$ cat src/rtl/tdm_demux4_pkg.sv
// Shared types for the 1-to-4 TDM demultiplexer: FSM states, slot index and channel count.
package tdm_demux_pkg;

  localparam int NUM_CH = 4;

  typedef enum logic {HUNT, LOCKED} demux_state_t;

  typedef logic [1:0] slot_t;

endpackage

$ cat src/rtl/tdm_demux4_if.sv
// Bus bundle between the sender of the shared line and the demultiplexer.
interface tdm_demux4_if #(
  parameter int WIDTH = 1
);
  import tdm_demux_pkg::*;

  logic [WIDTH-1:0]  f;
  logic              f_valid;
  logic              frame_sync;
  logic              mode;
  logic              s1;
  logic              s2;
  logic [WIDTH-1:0]  x1;
  logic [WIDTH-1:0]  x2;
  logic [WIDTH-1:0]  x3;
  logic [WIDTH-1:0]  x4;
  logic [NUM_CH-1:0] x_valid;
  logic              frame_done;
  logic              sync_err;

  modport master (
    output f, f_valid, frame_sync, mode, s1, s2,
    input  x1, x2, x3, x4, x_valid, frame_done, sync_err
  );

  modport slave (
    input  f, f_valid, frame_sync, mode, s1, s2,
    output x1, x2, x3, x4, x_valid, frame_done, sync_err
  );

endinterface

$ cat src/rtl/tdm_demux4_slot_ctrl.sv
// Slot controller: decides which channel (if any) the current sample goes to,
// tracks frame alignment in TDM mode and raises the registered frame/sync pulses.
module tdm_slot_ctrl
  import tdm_demux_pkg::*;
(
  input  logic  clk,
  input  logic  rst,
  input  logic  f_valid,
  input  logic  frame_sync,
  input  logic  mode,
  input  logic  s1,
  input  logic  s2,
  output logic  wr_en,
  output slot_t wr_slot,
  output logic  frame_done,
  output logic  sync_err
);

  demux_state_t state, state_nxt;
  slot_t        slot, slot_nxt;
  logic         frame_done_nxt;
  logic         sync_err_nxt;

  always_ff @(posedge clk) begin
    if (rst) begin
      state      <= HUNT;
      slot       <= '0;
      frame_done <= 1'b0;
      sync_err   <= 1'b0;
    end else begin
      state      <= state_nxt;
      slot       <= slot_nxt;
      frame_done <= frame_done_nxt;
      sync_err   <= sync_err_nxt;
    end
  end

  always_comb begin
    state_nxt      = state;
    slot_nxt       = slot;
    wr_en          = 1'b0;
    wr_slot        = slot;
    frame_done_nxt = 1'b0;
    sync_err_nxt   = 1'b0;

    if (mode) begin
      // Direct select keeps the TDM side parked so returning to TDM starts by hunting.
      state_nxt = HUNT;
      slot_nxt  = '0;
      wr_en     = f_valid;
      wr_slot   = {s2, s1};
    end else if (f_valid) begin
      unique case (state)
        HUNT: begin
          if (frame_sync) begin
            wr_en     = 1'b1;
            wr_slot   = '0;
            slot_nxt  = 2'd1;
            state_nxt = LOCKED;
          end
        end
        LOCKED: begin
          if (slot == 2'd0 && !frame_sync) begin
            sync_err_nxt = 1'b1;
            slot_nxt     = '0;
            state_nxt    = HUNT;
          end else if (slot != 2'd0 && frame_sync) begin
            // Early sync realigns on the new frame without completing the old one.
            sync_err_nxt = 1'b1;
            wr_en        = 1'b1;
            wr_slot      = '0;
            slot_nxt     = 2'd1;
          end else begin
            wr_en          = 1'b1;
            wr_slot        = slot;
            slot_nxt       = slot_t'(slot + 2'd1);
            frame_done_nxt = (slot == 2'd3);
          end
        end
        default: state_nxt = HUNT;
      endcase
    end
  end

endmodule

$ cat src/rtl/tdm_demux4.sv
// Registered 1-to-4 demultiplexer: four hold registers fed from the shared line,
// steered by the slot controller in either TDM or direct-select mode.
module tdm_demux4
  import tdm_demux_pkg::*;
#(
  parameter int WIDTH = 1
) (
  input logic         clk,
  input logic         rst,
  tdm_demux4_if.slave bus
);

  logic             wr_en;
  slot_t            wr_slot;
  logic [WIDTH-1:0] ch [NUM_CH];
  logic [NUM_CH-1:0] x_valid;

  tdm_slot_ctrl u_slot_ctrl (
    .clk        (clk),
    .rst        (rst),
    .f_valid    (bus.f_valid),
    .frame_sync (bus.frame_sync),
    .mode       (bus.mode),
    .s1         (bus.s1),
    .s2         (bus.s2),
    .wr_en      (wr_en),
    .wr_slot    (wr_slot),
    .frame_done (bus.frame_done),
    .sync_err   (bus.sync_err)
  );

  always_ff @(posedge clk) begin
    if (rst) begin
      for (int i = 0; i < NUM_CH; i++) ch[i] <= '0;
      x_valid <= '0;
    end else begin
      x_valid <= '0;
      if (wr_en) begin
        ch[wr_slot]      <= bus.f;
        x_valid[wr_slot] <= 1'b1;
      end
    end
  end

  assign bus.x1      = ch[0];
  assign bus.x2      = ch[1];
  assign bus.x3      = ch[2];
  assign bus.x4      = ch[3];
  assign bus.x_valid = x_valid;

endmodule

$ cat src/flat_wrapper.sv
// flat-port wrapper written by rule: the top's interface ports become plain ports
module tdm_demux4_flat import tdm_demux_pkg::*;
#(
  parameter int WIDTH = 1
)
  (clk, rst, bus_f, bus_f_valid, bus_frame_sync, bus_mode, bus_s1, bus_s2, bus_x1, bus_x2, bus_x3, bus_x4, bus_x_valid, bus_frame_done, bus_sync_err);
  tdm_demux4_if #(.WIDTH(WIDTH)) bus_i ();
  input logic clk;
  input logic rst;
  input wire logic [$bits(bus_i.f)-1:0] bus_f;
  input wire logic [$bits(bus_i.f_valid)-1:0] bus_f_valid;
  input wire logic [$bits(bus_i.frame_sync)-1:0] bus_frame_sync;
  input wire logic [$bits(bus_i.mode)-1:0] bus_mode;
  input wire logic [$bits(bus_i.s1)-1:0] bus_s1;
  input wire logic [$bits(bus_i.s2)-1:0] bus_s2;
  output wire logic [$bits(bus_i.x1)-1:0] bus_x1;
  output wire logic [$bits(bus_i.x2)-1:0] bus_x2;
  output wire logic [$bits(bus_i.x3)-1:0] bus_x3;
  output wire logic [$bits(bus_i.x4)-1:0] bus_x4;
  output wire logic [$bits(bus_i.x_valid)-1:0] bus_x_valid;
  output wire logic [$bits(bus_i.frame_done)-1:0] bus_frame_done;
  output wire logic [$bits(bus_i.sync_err)-1:0] bus_sync_err;
  assign bus_i.f = bus_f;
  assign bus_i.f_valid = bus_f_valid;
  assign bus_i.frame_sync = bus_frame_sync;
  assign bus_i.mode = bus_mode;
  assign bus_i.s1 = bus_s1;
  assign bus_i.s2 = bus_s2;
  assign bus_x1 = bus_i.x1;
  assign bus_x2 = bus_i.x2;
  assign bus_x3 = bus_i.x3;
  assign bus_x4 = bus_i.x4;
  assign bus_x_valid = bus_i.x_valid;
  assign bus_frame_done = bus_i.frame_done;
  assign bus_sync_err = bus_i.sync_err;
  tdm_demux4 #(.WIDTH(WIDTH)) u_core (.clk(clk), .rst(rst), .bus(bus_i));
endmodule
$ cat config.mk
export PLATFORM = asap7
export DESIGN_NAME = tdm_demux4_flat
export DESIGN_NICKNAME = d
export VERILOG_FILES = /design/src/rtl/tdm_demux4_pkg.sv /design/src/rtl/tdm_demux4_if.sv /design/src/rtl/tdm_demux4_slot_ctrl.sv /design/src/rtl/tdm_demux4.sv /design/src/flat_wrapper.sv
export SDC_FILE = /design/constraint.sdc
export NUM_CORES = 1
export LEC_CHECK = 0
export BUFFER_PORTS_ARGS = -buffer_cell BUFx2_ASAP7_75t_R
export CELL_PAD_IN_SITES_DETAIL_PLACEMENT = 1
export CELL_PAD_IN_SITES_GLOBAL_PLACEMENT = 2
export CORE_MARGIN = 1
export CORE_UTILIZATION = 33
export CORNER = BC
export CTS_CLUSTER_SIZE = 10
export DETAILED_ROUTE_END_ITERATION = 16
export GPL_TIMING_DRIVEN = 1
export PLACE_DENSITY = 0.87
export SYNTH_ARGS = -nofsm -noshare
export SYNTH_HDL_FRONTEND = slang
export SYNTH_SLANG_ARGS = --single-unit
$ cat constraint.sdc
# times in ps, capacitances in fF
create_clock -name clk -period 170 [get_ports clk]
set_input_delay 17 -clock clk [delete_from_list [all_inputs] [get_ports clk]]
set_output_delay 17 -clock clk [all_outputs]
set_load 2 [all_outputs]
==> flow_metrics.tcl, run 1 <==
set metrics [dict create \
    slew_headroom 0.8591 \
    netlist_area_um2 10.25 \
    die_y_um 7.573 \
    grt_overflow 0 \
    viasPerCell 5.085 \
    route.detailed.wl_per_inst_um 1.220 \
    status "completed" \
    ir_drop_mv 8.140 \
    critPathLaunch "u_core.u_slot_ctrl.slot[0]$_SDFFE_PP0P_" \
    r2r_start "u_core.u_slot_ctrl.slot[0]$_SDFFE_PP0P_" \
    cts_setup_buffers 0 \
    fillers 197 \
    cts-hold-fix-buffers 0 \
    drv_slew 0 \
    grt_pass1_vias 745 \
    dieArea_um2 57.35 \
    synth.avg_cell_area_um2 0.1235 \
    hold_class "input pin to flip-flop" \
    critPathMaxStageDelay_ps 56 \
    dr.max_layer_used "M5" \
    critPathRequiredTime_ps 193 \
    worstMarginPinSlew_ps 45.08 \
    reg2reg_to "u_core.ch[2]$_SDFFCE_PN0P_" \
    insertion_delay_ps 30 \
    fmaxAchievable_ghz 6.804 \
    ys_seq_elements 13 \
    synth_top_area_frac 0.3698 \
    grt_pass1_wl_um 303 \
    dr.pass1.iters 2 \
    insertedDiodeCount 0 \
    synthCells 83 \
    skew_ps 1.776 \
    worstSetupPathDepth 4 \
    wl_m3_um 74 \
    dp.cells 137 \
    row_count 20 \
    synth_area_leader_cell "DFFHQNx1" \
    yosysSeqAreaShare 0.3698 \
    post-route-period-util 0.8645 \
    worst-path-buf-inv 0 \
    clkTransAtPathRegs_ps 17 \
    r2r_setup_slack_ps 23 \
    setup_violations 0 \
    path_class "flip-flop to flip-flop" \
    wirelength_m2_um 71 \
    die_w_um 7.573 \
    synth_area_leaders "DFFHQNx1 37%, INVx1 7.3%, NOR2x1 6.0%, AO21x2 5.0%, AOI21x1 4.6%" \
    gp_congestion 0.4573 \
    cts_tree "done" \
    drc 0 \
    grt_util_all_layers 0.04070 \
    wl_m4_um 14 \
    totalWireLength_um 172 \
    vias 717 \
    post_cts_resized 0 \
    hold_violations 0 \
    p_leak_nw 7.365 \
    ys.warnings.count 1 \
    final_cells 141 \
    clock_sinks 13 \
    p_per_area_nw_per_um2 17960 \
    end_kind "flip-flop" \
    crit_arrival_ps 170 \
    worstSetupEndpoint "u_core.ch[2]$_SDFFCE_PN0P_" \
    drive_above_1_share 0.4059 \
    hpwl_um 143.2 \
    cts_buffers 3 \
    final_nets 110 \
    area_growth_pct 22.04 \
    rr_worst_depth 4 \
    cp_top_family "flip-flops" \
    fin_crit_ps 147.0 \
    initial_core_util 0.3446 \
    port_buffers 17 \
    htreeDepth 1 \
    pin_count 18 \
    start_kind "flip-flop" \
    critPathSlowestCell "DFFHQNx1" \
    cts_root_buf "BUFx2" \
    cp_cell_sequence "NOR2x1, AOI22x1, AND4x2, AO21x2" \
    rsz0062_at_grt "false" \
    coreArea_um2 29.74 \
    critPathMaxFanout 8 \
    ant_nets 0 \
    finalSetupTns_ps 0 \
    clock_path_buffers 2 \
    grt_max_degree 9 \
    syn-num-nets 91 \
    drtIter0Drc 26 \
    cap_violations 0 \
    synth_cell_types 24 \
]
## power by group
part | internal, mW | switching (mW) | leakage, nW
Clock | 0.0313 | 0.0364 | 0.174
Combinational | 0.0155 | 0.0210 | 5.05
Sequential | 0.119 | 0.00194 | 2.14
Total | 0.165 | 0.0594 | 7.36
## kinds of logic after synthesis
logic type      after synthesis  synth area share
simple gates                 29            0.2831
buf+inv                      21            0.1238
compound gates               19            0.2063
xor+xnor                      1           0.01707
flops                        13            0.3698
## final cells by class
cell class,instances,area [µm²],area share
inverters,17,0.7436,0.05944
flip-flops and latches,13,3.791,0.3030
repair buffers,18,1.327,0.1061
multi-input cells,49,5.190,0.4149
well taps,40,1.166,0.09324
clock buffers,4,0.2916,0.02331
## cell usage in the layout, fill, tap and decap left out, drive strengths merged
| cell | count |
|---|---|
| AND2 | 3 |
| AND3 | 5 |
| AND4 | 4 |
| AO21 | 10 |
| AO22 | 2 |
| AOI21 | 4 |
| AOI22 | 2 |
| BUF | 22 |
| DFFHQN | 13 |
| INV | 17 |
| NAND2 | 1 |
| NOR2 | 7 |
| OAI21 | 1 |
| OR2 | 1 |
| OR3 | 5 |
| OR4 | 2 |
| OR5 | 1 |
| XNOR2 | 1 |
## worst min path at each step
| stage | start | endpoint | slack, ps | cells after the start |
|---|---|---|---|---|
| finish | bus_f_valid | u_core.u_slot_ctrl.slot[0]$_SDFFE_PP0P_ | 6 | 3 |
| global route | bus_f_valid | u_core.u_slot_ctrl.slot[0]$_SDFFE_PP0P_ | 5 | 3 |
| CTS | bus_f_valid | u_core.u_slot_ctrl.slot[0]$_SDFFE_PP0P_ | 5 | 3 |
| detailed placement | bus_f_valid | u_core.u_slot_ctrl.slot[0]$_SDFFE_PP0P_ | 40 | 3 |
| global placement | bus_f_valid | u_core.u_slot_ctrl.slot[0]$_SDFFE_PP0P_ | 39 | 3 |
| floorplan | bus_f_valid | u_core.u_slot_ctrl.slot[0]$_SDFFE_PP0P_ | 17 | 2 |
## per-stage QoR
step	hold slack (ps)	setup WS (ps)	total power [mW]	instance area (µm²)	utilization
floorplan	17.31	30.05	0.1551	10.25	-
global placement	39.26	20.45	0.1611	12.22	0.4108
detailed placement	39.78	19.36	0.1616	12.22	0.4108
CTS	4.824	21.65	0.2272	12.51	0.4206
global route	5.263	15.65	0.2318	12.51	0.4206
finish	5.629	23.03	0.2247	12.51	0.4206
## cells in the mapped netlist (all sizes together)
| cell | number |
|---|---|
| BUF | 4 |
| OR3 | 5 |
| AO21 | 10 |
| OR2 | 1 |
| AND4 | 4 |
| INV | 17 |
| AND3 | 5 |
| OAI21 | 1 |
| NAND2 | 1 |
| OR4 | 2 |
| AO22 | 2 |
| AOI22 | 2 |
| XNOR2 | 1 |
| AND2 | 3 |
| NOR2 | 7 |
| AOI21 | 4 |
| DFFHQN | 13 |
| OR5 | 1 |
## worst reg2reg max path, stage by stage, from the launching register on
cell and delay [ps]:
DFFHQNx1 56, NOR2x1 20, AOI22x1 23, AND4x2 29, AO21x2 12
## registers in the layout (all words and copies together) (netlist names)
register / count
u_core.u_slot_ctrl.frame_done: 1
u_core.ch: 4
u_core.bus.x_valid: 4
u_core.u_slot_ctrl.sync_err: 1
u_core.u_slot_ctrl.slot: 2
u_core.u_slot_ctrl.state: 1
## metal layers
metal,track usage,vias to the layer above
M1,-,309
M2,0.08875,364
M3,0.07275,33
M4,0.01354,11
M5,0.02620,0
M6,0,0
M7,0,-
Power figures use the tool's default switching activity.
==> run 2: changes to the inputs <==
--- a/config.mk
+++ b/config.mk
@@ -5,16 +5,16 @@
 export SDC_FILE = /design/constraint.sdc
 export NUM_CORES = 1
 export LEC_CHECK = 0
-export BUFFER_PORTS_ARGS = -buffer_cell BUFx2_ASAP7_75t_R
 export CELL_PAD_IN_SITES_DETAIL_PLACEMENT = 1
 export CELL_PAD_IN_SITES_GLOBAL_PLACEMENT = 2
 export CORE_MARGIN = 1
-export CORE_UTILIZATION = 33
+export CORE_UTILIZATION = 35
 export CORNER = BC
 export CTS_CLUSTER_SIZE = 10
 export DETAILED_ROUTE_END_ITERATION = 16
+export DONT_BUFFER_PORTS = 1
 export GPL_TIMING_DRIVEN = 1
-export PLACE_DENSITY = 0.87
+export PLACE_DENSITY = 0.82
 export SYNTH_ARGS = -nofsm -noshare
 export SYNTH_HDL_FRONTEND = slang
 export SYNTH_SLANG_ARGS = --single-unit
==> constraint.sdc (replaced) <==
# times in ps, capacitances in fF
create_clock -name clk -period 170 [get_ports clk]
set_input_delay 17 -clock clk [delete_from_list [all_inputs] [get_ports clk]]
set_output_delay 17 -clock clk [all_outputs]
set_load 0.5 [all_outputs]
==> run 2 against run 1 <==
Against the previous run:
- sequential share of layout area is 1.8 points higher
- worst setup slack better by 0.087 ps
- critical endpoint unchanged
- final cell count is 7.8% lower
- clock power is 4.9% higher
- total power is 1.1% lower
- via count is 2.4% lower
- highest routed layer unchanged
- clock-buffer cell count stayed put
- final area is 5.7% lower
- die area is 4.2% lower
==> flow_metrics.tcl, run 2 (synthesis gave the netlist of run 1 again) <==
set metrics [dict create \
    status "completed" \
    drive_above_1_share 0.3478 \
    grt_overflow 0 \
    totalWireLength_um 181 \
    final_nets 101 \
    finalSetupTns_ps 0 \
    hold_violations 0 \
    drc 0 \
    insertedDiodeCount 0 \
    cap_violations 0 \
    ant_nets 0 \
    die_y_um 7.411 \
    grt_pass1_wl_um 300 \
    skew_ps 2.114 \
    dr.pass1.iters 2 \
    pin_count 18 \
    grt_util_all_layers 0.04218 \
    cts_setup_buffers 0 \
    slew_headroom 0.8636 \
    clkTransAtPathRegs_ps 18 \
    fin_crit_ps 146.9 \
    p_per_area_nw_per_um2 18840 \
    area_growth_pct 15.08 \
    critPathRequiredTime_ps 194 \
    htreeDepth 1 \
    wl_m4_um 19 \
    die_w_um 7.411 \
    fillers 194 \
    start_kind "flip-flop" \
    final_common_cell "INVx1" \
    crit_arrival_ps 171 \
    hold_class "input pin to flip-flop" \
    insertion_delay_ps 31 \
    p_total_mw 0.2222 \
    drv_slew 0 \
    cts_tree "done" \
    cp_cell_sequence "NOR2x1, AOI22x1, AND4x2, AO21x2" \
    p_leak_nw 6.811 \
    fmaxAchievable_ghz 6.808 \
    wirelength_m2_um 76 \
    port_buffers 0 \
    row_count 19 \
    clock_path_buffers 2 \
    grt_pass1_vias 686 \
    viasPerCell 5.385 \
    initial_core_util 0.3737 \
    critPathMaxStageDelay_ps 56 \
    hpwl_um 128.2 \
    ir_drop_mv 5.744 \
    gp_congestion 0.4743 \
    setup_violations 0 \
    rsz0062_at_grt "false" \
    cts_root_buf "BUFx2" \
    wl_m3_um 75 \
    final_cell_mix "17 x INVx1, 13 x DFFHQNx1, 12 x BUFx2" \
    post-route-period-util 0.8640 \
    route.detailed.wl_per_inst_um 1.392 \
    post_cts_resized 0 \
    cts_buffers 3 \
    reg.largest.list "u_core.bus.x_valid: 4 flops, u_core.ch: 4 flops, u_core.u_slot_ctrl.slot: 2 flops" \
    clock_sinks 13 \
    drtIter0Drc 15 \
    grt_max_degree 9 \
    critPathSlowestCell "DFFHQNx1" \
    worstMarginPinSlew_ps 43.65 \
    coreArea_um2 27.43 \
    end_kind "flip-flop" \
    cts-hold-fix-buffers 7 \
    dieArea_um2 54.92 \
    critPathMaxFanout 8 \
    path_class "flip-flop to flip-flop" \
    vias 700 \
]
==> run 2: cell types whose count changed in the layout (fill, tap and decap cells not counted) <==
cell / before / now
BUFx2: 21 / 12
==> run 2: where the power goes <==
part	leakage (nW)	switching (mW)	internal (mW)
clock	0.174	0.0396	0.0313
sequential	2.14	0.00188	0.118
combinational	4.50	0.0169	0.0141
total	6.81	0.0585	0.164
==> run 2: area by class of cell <==
type / count / area, µm² / share of cell area
Inverter: 17 / 0.7436 / 0.06304
Tap cell: 38 / 1.108 / 0.09394
Clock buffer: 4 / 0.2916 / 0.02472
Multi-Input combinational cell: 49 / 5.190 / 0.4401
Timing Repair Buffer: 9 / 0.6707 / 0.05686
Sequential cell: 13 / 3.791 / 0.3214
==> run 2: metrics by stage <==
stage	cells	hold WS, ps	area, µm²	util	worst slack [ps]
after global routing	130	0.2577	11.80	0.4301	18.24
after global placement	118	18.06	10.92	0.3982	21.50
after CTS	129	0.3593	11.72	0.4274	23.51
after floorplan	83	17.31	10.25	-	30.05
after detailed placement	118	18.33	10.92	0.3982	20.48
final	130	0.8993	11.80	0.4301	23.12
==> run 2: path summary, 6_finish.rpt <==
kind / to / cells after the start / slack (ps) / startpoint
hold reg to reg: u_core.ch[1]$_SDFFCE_PN0P_ / 2 / 52 / u_core.ch[1]$_SDFFCE_PN0P_
hold / removal: u_core.bus.x_valid[0]$_SDFF_PP0_ / 2 / 0.9 / bus_mode
setup / recovery: u_core.ch[2]$_SDFFCE_PN0P_ / 4 / 23 / u_core.u_slot_ctrl.slot[0]$_SDFFE_PP0P_
setup reg to reg: u_core.ch[2]$_SDFFCE_PN0P_ / 4 / 23 / u_core.u_slot_ctrl.slot[0]$_SDFFE_PP0P_
==> run 2: worst max-delay path, delay by kind of cell, from the launching register on <==
kind | cells | cell delay, ps
AOI/OAI and AO/OA | 2 | 35
DFF | 1 | 56
and+or+nand+nor | 2 | 49
==> run 2: per-layer routing <==
metal  vias up  track usage  share of wire
M7           -            0              0
M6           0            0              0
M5           0      0.02834          0.055
M4           9      0.01754           0.10
M3          42      0.07297           0.41
M2         356      0.09025           0.42
M1         293            -              -
==> run 3: changes to the inputs <==
--- a/config.mk
+++ b/config.mk
@@ -8,13 +8,13 @@
 export CELL_PAD_IN_SITES_DETAIL_PLACEMENT = 1
 export CELL_PAD_IN_SITES_GLOBAL_PLACEMENT = 2
 export CORE_MARGIN = 1
-export CORE_UTILIZATION = 35
+export CORE_UTILIZATION = 34
 export CORNER = BC
 export CTS_CLUSTER_SIZE = 10
 export DETAILED_ROUTE_END_ITERATION = 16
 export DONT_BUFFER_PORTS = 1
 export GPL_TIMING_DRIVEN = 1
-export PLACE_DENSITY = 0.82
+export PLACE_DENSITY = 0.83
 export SYNTH_ARGS = -nofsm -noshare
 export SYNTH_HDL_FRONTEND = slang
 export SYNTH_SLANG_ARGS = --single-unit
==> constraint.sdc (replaced) <==
# times in ps, capacitances in fF
create_clock -name clk -period 130 [get_ports clk]
set_input_delay 13 -clock clk [delete_from_list [all_inputs] [get_ports clk]]
set_output_delay 13 -clock clk [all_outputs]
set_load 0.5 [all_outputs]
==> run 3 against run 2 <==
Against the previous run:
- the flow now finishes with violations (negative setup slack)
- sequential power grew 31%
- register-to-register slack worse by 31 ps
- worst setup slack lost 31 ps
- clock-buffer cell count stayed put
- final area increased by 11%
- sequential share of layout area shrank 3.1 points
- utilization grew 1.6 points
- first-iteration DRC count decreased by 13%
- sequential cell count stayed put
- total power is 53% higher
- critical path depth unchanged
- highest routed layer unchanged
- hold slack got worse by 0.087 ps
==> flow_metrics.tcl, run 3 (synthesis gave the netlist of run 1 again) <==
set metrics [dict create \
    grt_max_degree 9 \
    grt_overflow 0 \
    cts_buffers 3 \
    grt_pass1_vias 740 \
    post-route-period-util 1.061 \
    crit_arrival_ps 162 \
    clock_path_buffers 2 \
    cap_violations 0 \
    ir_drop_mv 13.01 \
    pin_count 18 \
    path_class "flip-flop to flip-flop" \
    clock_sinks 13 \
    critPathLaunch "u_core.u_slot_ctrl.slot[1]$_SDFFE_PP0P_" \
    critPathRequiredTime_ps 154 \
    drtIter0Drc 13 \
    hp-start "rst" \
    row_count 20 \
    hold_violations 0 \
    cts_root_buf "BUFx2" \
    hold_class "input pin to flip-flop" \
    end_kind "flip-flop" \
    ant_nets 0 \
    critPathMaxFanout 5 \
    finalSetupTns_ps -56.92 \
    htreeDepth 1 \
    status "finished with violations" \
    violations "negative setup slack" \
    setup_violations 10 \
    final_nets 112 \
    final_cell_mix "16 x INVx1, 14 x BUFx2, 11 x DFFHQNx1" \
    cts_tree "done" \
    rr_worst_depth 4 \
    vias 755 \
    wl_m4_um 14 \
    p_per_area_nw_per_um2 25880 \
    final_util 0.4465 \
    fmaxAchievable_ghz 7.247 \
    insertion_delay_ps 31 \
    skew_ps 2.253 \
    initial_core_util 0.3480 \
    final_common_cell "INVx1" \
    wl_m3_um 84 \
    rsz0062_at_grt "true" \
    coreArea_um2 29.45 \
    drive_above_1_share 0.4466 \
    insertedDiodeCount 0 \
    hpwl_um 135.2 \
    r2r_start "u_core.u_slot_ctrl.slot[1]$_SDFFE_PP0P_" \
    wirelength_m2_um 80 \
    slew_headroom 0.8994 \
    start_kind "flip-flop" \
    grt_pass1_wl_um 314 \
    fin_crit_ps 138.0 \
    viasPerCell 5.280 \
    reg.largest.list "u_core.bus.x_valid: 4 flops, u_core.ch: 4 flops, u_core.u_slot_ctrl.slot: 2 flops" \
    final_cells 143 \
    p_leak_nw 8.613 \
    dr.pass1.iters 2 \
    gp_congestion 0.4675 \
    layout_setup_ws_ps -7.988 \
    drc 0 \
    area_growth_pct 28.30 \
    p_total_mw 0.3404 \
    die_w_um 7.490 \
    min_path_cells 3 \
    port_buffers 0 \
    dp.cells 125 \
    die_y_um 7.490 \
    route.detailed.wl_per_inst_um 1.322 \
    totalWireLength_um 189 \
    clkTransAtPathRegs_ps 19 \
    grt_util_all_layers 0.04335 \
    worstMarginPinSlew_ps 32.19 \
    dieArea_um2 56.10 \
    drv_slew 0 \
]
[run 3: worst max-delay path, cell delays in order (launching register included)]
cell	delay, ps
DFFHQNx2	49
AO21x1	22
AOI21x1	19
AND4x2	28
AO21x2	12
[run 3: power breakdown]
part | internal [mW] | switching (mW) | total (mW) | leakage [nW]
clock | 0.0827 | 0.0525 | 0.135 | 0.359
sequential | 0.155 | 0.00213 | 0.157 | 2.23
combinational | 0.0242 | 0.0240 | 0.0482 | 6.03
total | 0.262 | 0.0786 | 0.340 | 8.61
[run 3: final cells by class]
type | instances | area (µm²)
fillers | 204 | 16.30
multi-input cells | 49 | 5.190
flip-flops and latches | 13 | 3.820
repair buffers | 20 | 1.764
well taps | 40 | 1.166
inverters | 17 | 0.7582
clock buffers | 4 | 0.4520
[run 3: metal layers]
metal	share of wire	vias up	global-route usage
M7	0	-	0
M6	0	0	0
M5	0.048	0	0.02667
M4	0.074	9	0.01233
M3	0.44	34	0.07316
M2	0.42	398	0.1026
M1	-	314	-
[run 3: through the flow]
step                      instance area (µm²)  hold WS [ps]  setup WS, ps
after floorplan                         10.25         13.31        -9.228
after global placement                  11.42         14.40        -12.84
after detailed placement                11.42         14.38        -14.00
after CTS                               12.95        0.1965        -8.051
after global routing                    13.15        0.4491        -12.14
final                                   13.15        0.8120        -7.988
[run 3: final timing paths]
path | endpoint | slack, ps
worst max-delay path | u_core.ch[3]$_DFFE_PP_ | -8
worst min-delay path | u_core.ch[0]$_SDFFCE_PN0P_ | 0.8
worst max register to register | u_core.ch[3]$_DFFE_PP_ | -8
worst min register to register | u_core.ch[2]$_SDFFCE_PN0P_ | 53
[run 3: repair_timing]
action	in CTS	in global routing
endpoints found under the hold margin	12	1
setup buffers	3	0
setup endpoints to repair	9	13
gates resized for setup	2	5
pin swaps	3	8
hold buffers	10	1
